## src/rtl/imm_pkg.sv

```systemverilog
// Shared definitions for the immediate packer: immsrc encodings, per-format
// immediate position masks in instr[31:7] layout (bit k is instr[k+7]) and
// the sign-range check used to decide whether an immediate is encodable.
package imm_pkg;

   typedef enum logic [1:0] {
      IMM_I = 2'b00,
      IMM_S = 2'b01,
      IMM_B = 2'b10,
      IMM_J = 2'b11
   } immsrc_t;

   // instr[31:20]
   localparam logic [24:0] MASK_I = 25'h1FFE000;
   // instr[31:25] and instr[11:7]
   localparam logic [24:0] MASK_S = 25'h1FC001F;
   // same positions as S, scrambled differently
   localparam logic [24:0] MASK_B = 25'h1FC001F;
   // instr[31:12]
   localparam logic [24:0] MASK_J = 25'h1FFFFE0;

   // True when v[31:msb] are all equal, i.e. v is representable as a signed
   // value whose sign bit sits at position msb.
   function automatic logic fits_signed(input logic [31:0] v, input logic [4:0] msb);
      logic [31:0] s;
      s = 32'($signed(v) >>> msb);
      return (s == '0) || (s == '1);
   endfunction

endpackage

```

## src/rtl/imm_scatter.sv

```systemverilog
// Combinational scatter of a 32-bit immediate into the instr[31:7] image for
// the selected format, together with the immediate position mask and the
// "not encodable" flag. The image is raw; forcing it to zero on error is left
// to the caller so the mask stays usable for merging fields.
module imm_scatter
   import imm_pkg::*;
(
   input  logic [31:0] imm,
   input  logic [1:0]  immsrc,
   output logic [24:0] image,
   output logic [24:0] mask,
   output logic        err
);

   // Place immediate bits per format and evaluate encodability.
   always_comb begin
      image = '0;
      mask  = '0;
      err   = 1'b0;
      case (immsrc_t'(immsrc))
         IMM_I: begin
            image[24:13] = imm[11:0];
            mask         = MASK_I;
            err          = !fits_signed(imm, 5'd11);
         end
         IMM_S: begin
            image[24:18] = imm[11:5];
            image[4:0]   = imm[4:0];
            mask         = MASK_S;
            err          = !fits_signed(imm, 5'd11);
         end
         IMM_B: begin
            image[24]    = imm[12];
            image[23:18] = imm[10:5];
            image[4:1]   = imm[4:1];
            image[0]     = imm[11];
            mask         = MASK_B;
            err          = imm[0] || !fits_signed(imm, 5'd12);
         end
         default: begin
            image[24]    = imm[20];
            image[23:14] = imm[10:1];
            image[13]    = imm[11];
            image[12:5]  = imm[19:12];
            mask         = MASK_J;
            err          = imm[0] || !fits_signed(imm, 5'd20);
         end
      endcase
   end

endmodule

```

## src/rtl/imm_pack.sv

```systemverilog
// Two-stage pipelined immediate packer with valid/ready handshakes.
// S1 holds the accepted request; the scatter/mask/error logic works on it.
// S2 is the output register holding the merged instruction.
// Optional feature: define IMM_PACK_ERRCNT_EN to get a saturating counter of
// error beats handed off at the output; otherwise err_count is tied to 0.
module imm_pack
   import imm_pkg::*;
#(
   parameter int CNT_W = 16
) (
   input  logic             clk,
   input  logic             reset,
   input  logic             in_valid,
   output logic             in_ready,
   input  logic [31:0]      imm,
   input  logic [1:0]       immsrc,
   input  logic [24:0]      fields,
   output logic             out_valid,
   input  logic             out_ready,
   output logic [24:0]      instr,
   output logic             out_err,
   output logic [CNT_W-1:0] err_count
);

   logic        s1_valid;
   logic        s2_valid;
   logic        s2_load;
   logic        in_fire;
   logic [31:0] s1_imm;
   logic [1:0]  s1_immsrc;
   logic [24:0] s1_fields;
   logic [24:0] image;
   logic [24:0] mask;
   logic        s1_err;
   logic [24:0] merged;

   imm_scatter u_scatter (
      .imm    (s1_imm),
      .immsrc (s1_immsrc),
      .image  (image),
      .mask   (mask),
      .err    (s1_err)
   );

   // Fields fill every non-immediate position; immediate positions get the
   // scattered value, or zero when the immediate is not encodable.
   assign merged = (s1_fields & ~mask) | (s1_err ? 25'd0 : image);

   assign s2_load   = !s2_valid || out_ready;
   assign in_ready  = !s1_valid || s2_load;
   assign in_fire   = in_valid && in_ready;
   assign out_valid = s2_valid;

   // ---- S1: request register ----
   // S1 occupancy: fill on accept, drain when S2 takes the beat.
   always_ff @(posedge clk) begin
      if (reset)
         s1_valid <= 1'b0;
      else if (in_fire)
         s1_valid <= 1'b1;
      else if (s2_load)
         s1_valid <= 1'b0;
   end

   // S1 payload: sampled only on the input handshake.
   always_ff @(posedge clk) begin
      if (in_fire) begin
         s1_imm    <= imm;
         s1_immsrc <= immsrc;
         s1_fields <= fields;
      end
   end

   // ---- S2: output register ----
   // S2 advances whenever it is empty or being consumed; holds otherwise.
   always_ff @(posedge clk) begin
      if (reset) begin
         s2_valid <= 1'b0;
         instr    <= '0;
         out_err  <= 1'b0;
      end else if (s2_load) begin
         s2_valid <= s1_valid;
         if (s1_valid) begin
            instr   <= merged;
            out_err <= s1_err;
         end
      end
   end

`ifdef IMM_PACK_ERRCNT_EN
   logic [CNT_W-1:0] err_cnt;

   // Count error beats at the output handshake, saturating at all-ones.
   always_ff @(posedge clk) begin
      if (reset)
         err_cnt <= '0;
      else if (s2_valid && out_ready && out_err && (err_cnt != '1))
         err_cnt <= err_cnt + CNT_W'(1);
   end

   assign err_count = err_cnt;
`else
   assign err_count = '0;
`endif

endmodule

```

## config.mk

```make
export PLATFORM = asap7
export DESIGN_NAME = imm_pack
export DESIGN_NICKNAME = d
export VERILOG_FILES = /design/src/rtl/imm_pkg.sv /design/src/rtl/imm_scatter.sv /design/src/rtl/imm_pack.sv
export SDC_FILE = /design/constraint.sdc
export NUM_CORES = 1
export LEC_CHECK = 0
export ABC_AREA = 1
export BUFFER_PORTS_ARGS = -buffer_cell BUFx3_ASAP7_75t_R
export CAP_MARGIN = 40
export CORE_ASPECT_RATIO = 0.7
export CORE_MARGIN = 1
export CORE_UTILIZATION = 30
export CORNER = TC
export DETAILED_ROUTE_END_ITERATION = 8
export SLEW_MARGIN = 20
export SYNTH_ARGS = -nofsm -noshare
export SYNTH_HDL_FRONTEND = slang
export SYNTH_SLANG_ARGS = --single-unit
```

## constraint.sdc

```tcl
# times in ps, capacitances in fF
create_clock -name clk -period 270 [get_ports clk]
set_clock_uncertainty 5 [all_clocks]
set_input_delay 27 -clock clk [delete_from_list [all_inputs] [get_ports clk]]
set_output_delay 27 -clock clk [all_outputs]
set_load 2 [all_outputs]
```

* After elaboration in Yosys (flattened, before gate mapping)
Index checks and enable logic that the tools add are counted.
** Storage, ports and cells
- Bits in registers :: 87
- Bits of input ports :: 63
- Output and inout bits :: 44
- Logic and storage cells :: 46
** Cells by class
- Equality and inequality tests :: 5
- Multiplexer cells :: 9
- Bitwise gates (word level) :: 3
- Reductions and logical operators :: 22
** Operators with widths (count)
- $eq 32x32->1 const B :: 3
- $logic_not 32->1 :: 3
- $pmux 18 s2 :: 1
- $and 25x25->25 :: 1
- $mux 25 :: 1
- $not 25->25 :: 1
- $or 25x25->25 :: 1
- $pmux 5 s2 :: 2
- $pmux 7 s2 :: 1
- $mux 8 :: 1
- $logic_or 1x1->1 :: 7
- $logic_not 1->1 :: 5
- $reduce_or 2->1 :: 2
- $reduce_or 3->1 :: 1
- $eq 2x1->1 const B :: 1
- $eq 2x2->1 const B :: 1
- $logic_not 2->1 :: 1
- $mux 1 :: 2
- $pmux 1 s2 :: 1
- $reduce_and 2->1 :: 1
- $reduce_bool 2->1 :: 1
- $logic_and 1x1->1 :: 1

* Depth between registers and ports, before layout
Gate-level depths: netlist of run 1.
- Depth in word-level cells :: 7
- Gate-level depth with buffers :: 12
- Gate-level depth less buffers :: 9

* Hierarchy
Synthesis of run 1 repeated with hierarchy kept, for this count alone.
** Second synthesis, totals
- Cells, all modules :: 703
- Area, all modules :: 76.618 um^2
** Modules (own cells, without submodules)
- imm_pack :: instances 1, cells each 584, area each 65.960 um^2, seq. area each 25.369 um^2
- imm_scatter :: instances 1, cells each 119, area each 10.658 um^2, seq. area each 0.000 um^2

* Least setup slack after synthesis of run 1
OpenSTA, ideal clock, no wires.
- Path kind :: reg-to-reg
- Start point :: register s1_imm[20]
- End point :: register instr[14]
- Setup time :: 8.1 ps
- Data arrival time :: 252.9 ps
- Required time :: 256.9 ps
- Path slack :: 4.1 ps
- Stages on the path, launching flop included :: 12
- Path buffers :: 2
- Clock period less this slack :: 265.9 ps
- Cells stage by stage :: DFFHQNx1 NOR2x1 NAND2x1 NOR2x1 NAND2x1 NOR2x1 OAI21x1 OAI21x1 BUFx6f BUFx12f NAND3x1 AOI21x1
** Between the ends
- Cells in the longest elaborated chain, start to end :: 7
- Elaborated cells between the ends (all ways) :: 17
- Classes of those cells :: 3 x eq/ne; 2 x mux; 1 x bitwise; 11 x reduce/logical
** RTL lines
- start, declared :: line imm_pack.sv:29 : logic [31:0] s1_imm;
- start signal, assigned :: line imm_pack.sv:68 : s1_imm <= imm;
- $eq 32x32->1 or $logic_not 32->1 (tied branches) :: line imm_pkg.sv:27 : return (s == '0) || (s == '1);
- $logic_or 1x1->1 :: line imm_pkg.sv:27
- $logic_not 1->1, on equally long branches :: line imm_scatter.sv:46, imm_scatter.sv:38
- $logic_or 1x1->1, on equally long branches :: line imm_scatter.sv:46, imm_scatter.sv:38
- $pmux 1 s2 (*) :: line imm_scatter.sv:20 : case (immsrc_t'(immsrc))
- $mux 25 (*) :: line imm_pack.sv:47 : assign merged = (s1_fields & ~mask) | (s1_err ? 25'd0 : image);
- $or 25x25->25 (*) :: line imm_pack.sv:47
- end signal, assigned :: line imm_pack.sv:84 : instr <= merged;
- end, declared :: line imm_pack.sv:20 : output logic [24:0] instr,
Mark *: on every way between the ends. The rest lies on a longest branch, timed or not.
A chain may end at the register's enable or synchronous reset.

* Final worst setup path of run 1
- Start point :: register s1_imm[20]
- End point :: register instr[19]
The elaborated chain is that of the path after synthesis.

==> results of run 1 <==
==> final cells by class <==
class / instances / area, um2 / area share, %
multi-input combinational: 283 / 29.47 / 37.90
sequential: 80 / 23.37 / 30.06
timing repair buffer: 199 / 16.56 / 21.30
inverter: 62 / 2.741 / 3.525
tap: 86 / 2.508 / 3.225
clock buffer: 13 / 2.114 / 2.719
tie: 16 / 0.6998 / 0.9001
clock inverter: 3 / 0.2916 / 0.3750
==> worst max-delay path by stage <==
stage | from | end | slack [ps] | depth (start not counted)
final | s1_imm[20] | instr[19] | -9 | 11
after global routing | s1_imm[20] | instr[23] | -20 | 11
after CTS | s1_imm[20] | instr[11] | -7 | 11
after detailed placement | s1_imm[28] | instr[19] | -10 | 10
after global placement | s1_imm[20] | instr[10] | -1 | 11
after floorplan | s1_imm[20] | instr[14] | 4 | 11
==> synth_stat cells <==
cell	instances	area [um2]
OR3x1_ASAP7_75t_R	1	0.08748
INVx2_ASAP7_75t_R	1	0.05832
NAND2x1_ASAP7_75t_R	58	5.074
OAI21x1_ASAP7_75t_R	4	0.4666
BUFx6f_ASAP7_75t_R	5	0.7290
AND2x2_ASAP7_75t_R	7	0.6124
NOR2x1_ASAP7_75t_R	39	3.412
NAND3x1_ASAP7_75t_R	25	4.010
NOR2x2_ASAP7_75t_R	1	0.1458
INVx1_ASAP7_75t_R	61	2.668
NAND3x2_ASAP7_75t_R	2	0.5832
TIELOx1_ASAP7_75t_R	1	0.04374
AND3x1_ASAP7_75t_R	29	2.537
AOI21x1_ASAP7_75t_R	26	3.033
OAI22x1_ASAP7_75t_R	1	0.1458
DFFHQNx1_ASAP7_75t_R	80	23.33
AOI22x1_ASAP7_75t_R	5	0.7290
AO21x1_ASAP7_75t_R	40	3.499
NOR3x1_ASAP7_75t_R	1	0.1604
AO221x1_ASAP7_75t_R	1	0.1458
AND2x4_ASAP7_75t_R	1	0.1458
BUFx3_ASAP7_75t_R	2	0.1750
AO31x2_ASAP7_75t_R	1	0.2333
OA21x2_ASAP7_75t_R	41	4.184
BUFx2_ASAP7_75t_R	35	2.552
BUFx12f_ASAP7_75t_R	2	0.5249
BUFx4f_ASAP7_75t_R	1	0.1166
BUFx4_ASAP7_75t_R	1	0.1021
==> worst register-to-register path, stage by stage (launching register included) <==
cell and delay (ps):
DFFHQNx1_ASAP7_75t_R 62, BUFx3_ASAP7_75t_R 26, NOR2x2_ASAP7_75t_R 10, NAND2x1_ASAP7_75t_R 15, NOR2x1_ASAP7_75t_R 16, NAND2x1_ASAP7_75t_R 18, NOR2x1_ASAP7_75t_R 15, NOR2x1_ASAP7_75t_R 14
OAI21x1_ASAP7_75t_R 14, BUFx10_ASAP7_75t_R 35, NAND3x1_ASAP7_75t_R 30, AOI21x1_ASAP7_75t_R 15
==> state kept, by name, summed over array words and instances (netlist names) <==
register and cells:
out_valid 1, s1_imm 32, s1_valid 1, instr 25
out_err 1, s1_immsrc 2, s1_fields 18
==> cell families after synthesis <==
group                  count (synthesis)  share of synthesized area, %
other                                  1                       0.07351
AND/OR/NAND/NOR                      164                         28.18
buffers and inverters                108                         11.64
AO/OA/AOI/OAI                        119                         20.90
flip-flops                            80                         39.21
==> layer usage <==
layer  GRT usage, %  routed length (um)
M2            14.05                 571
M3            10.30                 523
M6                0                   0
M4            2.326                  88
M5            1.821                  51
M7                0                   0
==> metrics by stage <==
| step | worst slack, ps | TNS [ps] | instances |
|---|---|---|---|
| after floorplan | 4.086 | 0 | 487 |
| after detailed placement | -9.517 | -157.6 | 628 |
| after CTS | -7.010 | -117.3 | 736 |
| after global routing | -20.06 | -389.7 | 742 |
| after global placement | -1.450 | -10.87 | 628 |
| final | -9.453 | -102.4 | 742 |
==> where the power goes <==
group	leakage [nW]	internal (mW)	switching [mW]
Clock	3.31	0.162	0.133
Sequential	18.3	0.382	0.0241
Combinational	46.3	0.0996	0.0971
Total	67.9	0.643	0.254
==> repair_timing <==
item	in CTS	in global routing
gates cloned	0	1
gates resized for setup	8	5
hold buffers	91	0
endpoints found under the setup margin	27	27
setup buffers	1	5
pin swaps	2	3
hold endpoints to repair	56	0
==> results.md, run 1 <==
- The flow ran to the end, but the final reports show violations.
- The checks that failed: setup timing.
- For this run, the post-layout net count is 714.
- In the routed design, unresolved DRC markers number 0.
- The vias per cell is 5.865.
- In this run the number of H-tree levels came out at 3.
- Relative to the synthesized area, the layout overhead comes to 30.68%.
- The synthesized netlist contains 28 unique library cells.
- Subtracting the final worst setup slack from the clock period gives 279.5 ps.
- The class of the worst hold path is in2reg.
- The count of filler cells inserted in the layout is 1014.
- The CTS tree is done.
- Across all setup checks in the final design, the least slack found is -9.453 ps.
- Summing the sequential cell areas from Yosys gives 39.21% of the chip area.
- The floorplan has 43 rows.
- The capturing element type of the critical path is a register.
- The root buffer cell is BUFx4_ASAP7_75t_R.
- The required time of the critical path is 325 ps.
- Power spread over the standard cell area amounts to 11540 nW/um2.
- After synthesis the netlist holds a flip-flop and latch count of 80.
- The final count of hold timing violations is 0.
- Entering global routing, the biggest net connects 44 pins.
- The largest fanout on the critical path is 18.
- The via count of the first global-routing pass is 4280.
- The overall routed net length is 1.234 mm.
- The clock slew seen by the registers of the worst setup and hold paths is 28 ps.
- The cell seen most often among critical-path stages is NOR2x1_ASAP7_75t_R.
- The headroom to the max-slew limit is 65.95%.
- The mapped netlist covers 59.50 um2.
- The congestion estimate from routability-driven global placement came to 0.5333.
- Hold is met by 2.789 ps.
- The leakage power of the design is 67.92 nW.
- The mean cell area of the mapped netlist is 0.1261 um2.
- The clock sink count is 80.
- The die is 18.83 um wide.
- The vertical die dimension is 13.78 um.
- The critical path in this run is classified as reg2reg.
- The dominant delay contributor by cell family on the critical path is simple AND/OR/NAND/NOR gates.
- In this run the most critical hold path is launched from reset.
- Setup repair after global routing could not meet its margin everywhere.
- The number of placed I/O pins is 107.
- The die covers 259.5 um2.
- After detailed routing, the average wire length per cell comes to 1.663 um.
- Input and output buffers added on the ports amount to 83.
- The maximum resistive drop on vdd is 0.003010 V.
- The design draws 0.8976 mW.
- The startpoint class of the critical path is a register.
- Synthesis produced 472 cells.
- For this run, the slowest stage of the critical path takes 62 ps.
- The detailed router finished its first iteration with 102 violations.
- The tool flagged a number of max-cap violations equal to 0.
- The first detailed-routing pass took 2 iterations.
- The repair_antennas step left the layout with diodes totalling 0.
- Setup violations remaining at the end of the flow were counted as 24.
- The cell count of the worst reg-to-reg path is 11.
- The endpoint of the worst register-to-register path is instr[19].
- The synthesis warning total is 1.
- At the pin with the least slew margin, the transition time is 108.9 ps.
- The number of clock buffers added by TritonCTS is 9.
- Global routing used 5.810% of the available tracks.
- The area of the placeable core is 195.0 um2.
- For this run, the top clock speed supported by timing is 3.578 GHz.
- The final critical path takes up 103.5% of the cycle.
- The library cell used most frequently in the layout, excluding fill and tap cells, is BUFx3_ASAP7_75t_R.
- No sink is reached through more buffers than the 2 on the longest clock path.
- The destination of the worst hold path is instr[8].
- The startpoint identified for the worst register-to-register timing path is s1_imm[20].
- The total placed instance area is 67.48 um2.
- The global-route wire length before repair is 1.967 mm.
- Once detailed placement completed, the half-perimeter wirelength came to 912.7 um.
- The share of final-layout standard cells stronger than drive strength 1 is 41.77%.
- In the layout the commonest cells are BUFx3_ASAP7_75t_R, BUFx2_ASAP7_75t_R, DFFHQNx1_ASAP7_75t_R.
- Data on the critical path arrives at its endpoint at 335 ps.
- The initial core utilization is 30.52%.
- In this run the remaining antenna-violating nets after routing total 0.
- The critical path contains buffers and inverters numbering 2 combined.
- The signal on the critical path passes through BUFx3 -> NOR2x2 -> NAND2x1 -> NOR2x1 -> NAND2x1 -> NOR2x1 -> NOR2x1 -> OAI21x1 -> BUFx10 -> NAND3x1 -> AOI21x1.
- The final instance area is 77.76 um2.
- The worst hold path stage count is 4.
- The master of the slowest instance on the critical path is DFFHQNx1_ASAP7_75t_R.
- The setup check on the worst reg-to-reg path leaves a slack of -9 ps.
- The count of vias placed by the detailed router is 4352.
- The final-report max-slew violation count is 0.
- The total overflow left after global routing is 0.
- Cells fill 39.88% of the core in the end.
- The clock latency on the worst-skew pair is 65 ps.
Note: power is estimated with default switching activity, not from simulation.
==> run 2: changes to the inputs <==
--- a/config.mk
+++ b/config.mk
@@ -13,6 +13,7 @@
 export CORE_UTILIZATION = 30
 export CORNER = TC
 export DETAILED_ROUTE_END_ITERATION = 8
+export SETUP_SLACK_MARGIN = 30.0
 export SLEW_MARGIN = 20
 export SYNTH_ARGS = -nofsm -noshare
 export SYNTH_HDL_FRONTEND = slang
==> results.md, run 2 (synthesized netlist as in run 1, its figures left out) <==
- The startpoint class of the critical path is a register.
- The root buffer cell is BUFx4_ASAP7_75t_R.
- The count of vias placed by the detailed router is 4471.
- The pin slew with the least headroom to its limit is 122.1 ps.
- The total die area is 259.5 um2.
- The standard-cell row count is 43.
- Setup repair after global routing could not meet its margin everywhere.
- The number of buffers created by CTS is 9.
- The power per cell area is 11220 nW/um2.
- Once detail routing completed, the nets flagged for antenna violations numbered 0.
- Compared with the post-synthesis result, the final layout area differs by 36.46%.
- The final count of hold timing violations is 0.
- The overall routed net length is 1.368 mm.
- The leakage power of the design is 73.05 nW.
- The global-route wire length before repair is 2.052 mm.
- The region available for standard cell placement spans 195.0 um2.
- For the worst-skew pair, the clock arrives at the later sink with an insertion delay of 66 ps.
- The share of final-layout standard cells stronger than drive strength 1 is 45.86%.
- Leaving out fill and tap cells, the most frequent cells in the layout are BUFx3_ASAP7_75t_R, BUFx2_ASAP7_75t_R, DFFHQNx1_ASAP7_75t_R.
- The required time of the critical path is 323 ps.
- The final critical path takes up 100.2% of the cycle.
- Counting instances, the worst hold path has a depth of 2.
- In the routed layout, each cell is associated on average with a via count of 5.953.
- The number of cells on the worst reg-to-reg path is 9.
- The largest net degree at the start of global routing is 28.
- The final weighted congestion of routability-driven global placement is 0.5241.
- Counting the fill cells in the layout gives 971.
- The total setup violations reported at the end of the flow is 1.
- Summing all placed instances gives a cell area of 68.23 um2.
- Of all nets on the critical path, the largest fanout is 9.
- The final instance area is 81.20 um2.
- The worst pin sits at a relative slew slack of 61.83%.
- Hold is met by 0.8101 ps.
- The worst setup path is captured at a register.
- Buffers placed on the I/O ports in this run total 83.
- The class of the worst hold path is in2reg.
- Data on the critical path arrives at its endpoint at 323 ps.
- The via count of the first global-routing pass is 4315.
- The flip-flop count of the largest register after layout is 32.
- The die is 13.78 um tall.
- The routed length on M4 is 121 um.
- Ranked by flip-flop count, first place goes to s1_imm.
- 107 I/O pins were placed.
- The wire length on M3 is 610 um.
- The first detailed-routing pass ran for 5 iterations.
- After detailed routing, the average wire length per cell comes to 1.822 um.
- Counting every sink on the clock net gives 80.
- The global routing usage summed across all routing layers is 6.169%.
- Leaving out fill and tap cells, the most frequent cell in the layout is BUFx3_ASAP7_75t_R.
- The final layout net count is 723.
- The setup path with the least slack is of type reg2reg.
- The sum of overflow across all layers after global routing is 0.
- Once the floorplan was initialized, standard cells occupied 30.52% of the core.
- Clock-pin slew was measured on the worst setup and hold paths at 27 ps.
- The worst-case setup margin in the final layout is -0.4852 ps.
- From left edge to right edge, the die measures 18.83 um.
- The maximum resistive drop on vdd is 0.003713 V.
- The half-perimeter wire length of the detailed placement result is 955.5 um.
- Counting along the longest clock path gives a buffer depth of 2.
- Across the run, the number of max-cap violations was 0.
- The final core utilization is 41.64%.
- The upper clock frequency limit is 3.697 GHz.
- TritonCTS built the clock tree.
- For this run, design rule violations remaining after detail routing come to 0.
- The number of antenna diodes in the final layout is 0.
- The post-route M2 wirelength is 586 um.
- The routed design could run at a clock period as short as 270.5 ps.
- The final-report max-slew violation count is 0.
- After the first detailed-routing iteration, the DRC count stood at 75.
- The flow ran to the end, but the final reports show violations.
- The largest registers in the layout are s1_imm x32, instr x25, s1_fields x18.
- The final reports fail on setup timing.
- The worst setup slack before clock tree synthesis is 1.732 ps.
- The H-tree depth is 3.
run 2: cell types whose count changed in the layout (fill, tap and decap cells not counted), sizes merged:
| cell | change |
|---|---|
| NAND2 | +2 |
| INV | -1 |
| BUF | +8 |
run 2: layer usage:
layer / GRT usage [%] / vias up / share of wire [%]
M7: 0 / - / 0
M6: 0 / 0 / 0
M5: 2.042 / 0 / 3.6
M4: 2.803 / 59 / 8.8
M3: 10.88 / 221 / 45
M2: 14.61 / 2335 / 43
M1: - / 1856 / -
run 2: critical path, stage by stage, from the launching register on:
cell and delay (ps):
DFFHQNx2_ASAP7_75t_R 78, NAND2x1_ASAP7_75t_R 24, NOR2x1_ASAP7_75t_R 14, NAND2x1_ASAP7_75t_R 18, NOR3x1_ASAP7_75t_R 19, OAI21x1_ASAP7_75t_R 17
OAI21x1_ASAP7_75t_R 23, BUFx6f_ASAP7_75t_R 31, NAND3x1_ASAP7_75t_R 19, AOI21x1_ASAP7_75t_R 12
run 2: worst paths after layout:
path                               startpoint             to  slack [ps]
worst max-delay path               s1_imm[27]      instr[19]        -0.5
worst min-delay path                    reset      instr[24]         0.8
worst max register to register     s1_imm[27]      instr[19]        -0.5
worst min register to register  s1_fields[17]  s1_fields[17]          61
run 2: final cells by class:
| type | instances | area (um2) | area share [%] |
|---|---|---|---|
| Multi-Input combinational cell | 285 | 31.06 | 38.25 |
| Tap cell | 86 | 2.508 | 3.089 |
| Tie cell | 16 | 0.6998 | 0.8619 |
| Clock buffer | 14 | 2.187 | 2.693 |
| Timing Repair Buffer | 206 | 18.47 | 22.75 |
| Sequential cell | 80 | 23.37 | 28.78 |
| Inverter | 62 | 2.756 | 3.394 |
| Clock inverter | 2 | 0.1458 | 0.1796 |
run 2: per-stage QoR:
step                power (mW)  TNS (ps)  instances
finish                  0.9109   -0.4852        751
global route            0.9385    -246.2        751
CTS                     0.8956    -69.21        727
detailed placement      0.5948         0        631
global placement        0.5934         0        631
floorplan               0.5571         0        487
run 2: where the power goes:
| group | internal [mW] | total (mW) | switching [mW] |
|---|---|---|---|
| clock | 0.162 | 0.288 | 0.126 |
| sequential | 0.382 | 0.408 | 0.0261 |
| combinational | 0.110 | 0.215 | 0.105 |
| total | 0.654 | 0.911 | 0.257 |
run 2: what timing repair did:
action | CTS | global route
endpoints found under the hold margin | 52 | 2
hold buffers | 79 | 2
gates resized for setup | 7 | 51
gates cloned | 0 | 11
setup endpoints to repair | 48 | 57
pin swaps | 3 | 25
setup buffers | 1 | 11
==> run 3: changes to the inputs <==
--- a/config.mk
+++ b/config.mk
@@ -17,4 +17,6 @@
 export SLEW_MARGIN = 20
 export SYNTH_ARGS = -nofsm -noshare
 export SYNTH_HDL_FRONTEND = slang
+export SYNTH_HIERARCHICAL = 1
+export SYNTH_MINIMUM_KEEP_SIZE = 0
 export SYNTH_SLANG_ARGS = --single-unit
==> results.md, run 3 <==
- The flow ran to the end, but the final reports show violations.
- The final reports fail on setup timing.
- Data on the critical path is required at its endpoint by 321 ps.
- The half-perimeter wire length of the detailed placement result is 1.202 mm.
- The final critical delay including setup and external delays is 289.3 ps.
- The top routing layer in use is M5.
- The share of the Yosys chip area taken by registers is 33.11%.
- The post-route netlist has 41.05% of its cells at a drive strength greater than 1.
- Along the worst path, the maximum fanout reaches 8.
- The horizontal die dimension is 21.10 um.
- The number of distinct library cells after synthesis is 24.
- The pre-antenna-repair detailed-routing pass consisted of 4 iterations.
- The count of filler cells inserted in the layout is 1346.
- The final-report max-slew violation count is 0.
- The total die area is 324.3 um2.
- The later pin in the worst-skew pair is clocked with a latency of 70 ps.
- The critical path start-end classification is reg2reg.
- In this run the count of I/O pins placed on the die edge is 107.
- The synthesized netlist cell count is 703.
- The global-route wire length before repair is 2.580 mm.
- In the final layout, flip-flops and latches occupy 25.37 um2.
- The violation count after the first detailed-routing iteration is 56.
- The count of maximum capacitance violations is 0.
- The final worst-path cycle share is 107.1%.
- The Yosys step of the flow raised 33 warnings.
- Entering global routing, the biggest net connects 60 pins.
- Based on the critical path, the design can be clocked at up to 3.457 GHz.
- The clock sink count is 87.
- The final layout contains routed wiring with a total length of 1.628 mm.
- The most common cell after layout, fill and taps aside is NAND2x1_ASAP7_75t_R.
- The congestion estimate from routability-driven global placement came to 0.5388.
- For this configuration, the core starts out at a cell density of 30.38%.
- The routed layout has 5793 vias.
- The count of nets left with antenna violations once routing finished came out at 0.
- The root buffer cell is BUFx4_ASAP7_75t_R.
- The library cells used most frequently in the layout, excluding fill and tap cells, are NAND2x1_ASAP7_75t_R, BUFx2_ASAP7_75t_R, BUFx3_ASAP7_75t_R.
- The share of synthesized area in the top cell type comes to 33.11%.
- The floorplan step defined a core boundary enclosing 252.2 um2.
- The fraction of registers with async set or reset after synthesis is 0%.
- Measured against its own limit, the worst slew margin works out to 48.43%.
- The maximum resistive drop on vdd is 0.004119 V.
- Summing all multi-input logic gate instances after layout gives 42.11 um2.
- DFFHQNx1_ASAP7_75t_R takes more of the synthesized area than any other cell.
- The class of the worst hold path is in2reg.
- Setup slack on the critical path of the routed design comes to -19.28 ps.
- The number of clock buffers added by TritonCTS is 9.
- Global routing finished with a remaining overflow of 0.
- The leakage power of the design is 92.34 nW.
- The post-route M2 wirelength is 756 um.
- Compared with the post-synthesis result, the final layout area differs by 38.95%.
- 0 antenna diodes ended up in the layout.
- After clock tree synthesis, the clock-pin slew on the worst setup and hold paths is 33 ps.
- For this run, the post-layout net count is 1030.
- At the pin with the least slew margin, the transition time is 165.0 ps.
- The most frequently used cell type in the post-synthesis netlist is NAND2x1_ASAP7_75t_R.
- The DRC violation count after routing is 0.
- The post-synthesis register bit count is 87.
- After synthesis, the cell types taking the most area are DFFHQNx1_ASAP7_75t_R, NAND2x1_ASAP7_75t_R, OAI21x1_ASAP7_75t_R, NOR2x1_ASAP7_75t_R, INVx1_ASAP7_75t_R.
- The register with the most flip-flops is s1_imm.
- The final core utilization is 42.22%.
- The vias per cell is 5.414.
- Dividing the synthesized area by the synthesized cell count gives 0.1090 um2.
- The register with the most flip-flops in the layout has 32 of them.
- The wire length on M3 is 689 um.
- The number of buffers on the longest clock path is 2.
- The total setup violations reported at the end of the flow is 25.
- The H-tree generated during clock tree synthesis spans 3 levels.
- Among all flip-flop cells after synthesis, the most frequent one is DFFHQNx1_ASAP7_75t_R.
- The worst setup path is launched from a register.
- Timing analysis after detailed placement gives a worst setup slack of -16.21 ps.
- The cell area that synthesis handed to floorplanning was 76.62 um2.
- The via count of the first global-routing pass is 5432.
- Data arrives at the worst endpoint at 340 ps.
- By count the netlist is led by NAND2x1_ASAP7_75t_R, INVx1_ASAP7_75t_R, OAI21x1_ASAP7_75t_R.
- After detailed routing, the average wire length per cell comes to 1.521 um.
- In the final layout, the registers with the most flip-flops are s1_imm x32, instr x25, s1_fields x25.
- Setup repair after global routing could not meet its margin everywhere.
- STA classifies the critical path endpoint as a register.
- The CTS tree is done.
- The final count of hold timing violations is 0.
- The floorplan has 49 rows.
- The worst slack on hold paths is 2.820 ps.
- The port buffer count is 90.
- The power per cell area is 9868 nW/um2.
- Global routing used 6.339% of the available tracks.
- The routed length on M4 is 123 um.
- The floorplan step set the die height to 15.37 um.
-- run 3: cell count changes after synthesis, sizes merged, moves of 3 or more --
cell,before,now
OAI21,4,88
AOI22,5,0
BUF,46,72
NAND2,58,217
AO21,40,1
DFFHQN,80,87
AND3,29,14
AOI21,26,4
NAND3,27,1
AND2,8,11
OA21,41,2
INV,62,125
NOR2,40,75
-- run 3: routing by layer --
layer | vias up | global-route usage (%)
M1 | 2535 | -
M2 | 2979 | 15.71
M3 | 209 | 11.03
M4 | 70 | 2.546
M5 | 0 | 1.728
M6 | 0 | 0
M7 | - | 0
-- run 3: final timing paths --
path / startpoint / to / slack, ps / depth (start not counted)
worst min register to register: s1_fields[2] / s1_fields[2] / 57 / 3
worst min-delay path: immsrc[0] / s1_immsrc[0] / 3 / 5
worst max register to register: s1_imm[24] / instr[1] / -19 / 14
worst max-delay path: s1_imm[24] / instr[1] / -19 / 14
-- run 3: worst max-delay path, cell delays in order, from the launching register on --
cell and delay, ps:
DFFHQNx1_ASAP7_75t_R 58, INVx2_ASAP7_75t_R 16, NAND2x1_ASAP7_75t_R 11, NOR2x1_ASAP7_75t_R 19, NAND2x1_ASAP7_75t_R 13, NOR2x1_ASAP7_75t_R 13, NAND2x1_ASAP7_75t_R 12, AOI21x1_ASAP7_75t_R 17
NOR2x2_ASAP7_75t_R 18, INVx4_ASAP7_75t_R 14, BUFx6f_ASAP7_75t_R 23, NAND2x1_ASAP7_75t_R 13, NAND2x1_ASAP7_75t_R 16, NOR2x1_ASAP7_75t_R 13, NOR2x1_ASAP7_75t_R 12
-- run 3: kinds of logic after synthesis --
group	synth area share (%)
and+or+nand+nor	37.51
buffers and inverters	14.50
AOI/OAI and AO/OA	14.77
DFF	33.11
other	0.1142
-- run 3: report_power, final --
part	switching [mW]	total, mW	internal, mW
Sequential	0.0112	0.429	0.418
Combinational	0.178	0.326	0.148
Clock	0.150	0.295	0.145
-- run 3: layout make-up --
type                    count  area share (%)
repair buffers            304           24.76
well taps                  98           2.684
tie cells                  23          0.9449
clock inverters             5          0.8491
inverters                 125           5.697
flip-flops and latches     87           23.83
multi-input cells         417           39.55
clock buffers              11           1.684
-- run 3: timing repair --
action,CTS,global route
hold buffers,139,13
resized for setup,23,35
endpoints found under the setup margin,54,63
endpoints found under the hold margin,62,13
setup buffers,5,8
pin swaps,2,18
gates cloned,1,1
-- run 3: per-stage QoR --
step | cell area [um2] | setup TNS [ps] | std cells | total power, mW
after floorplan | 78.41 | -119.2 | 724 | 0.6587
after global placement | 88.17 | -264.4 | 887 | 0.7172
after detailed placement | 88.17 | -321.4 | 887 | 0.7179
after CTS | 102.8 | -376.0 | 1048 | 1.044
after global routing | 106.5 | -734.6 | 1070 | 1.088
final | 106.5 | -384.7 | 1070 | 1.051
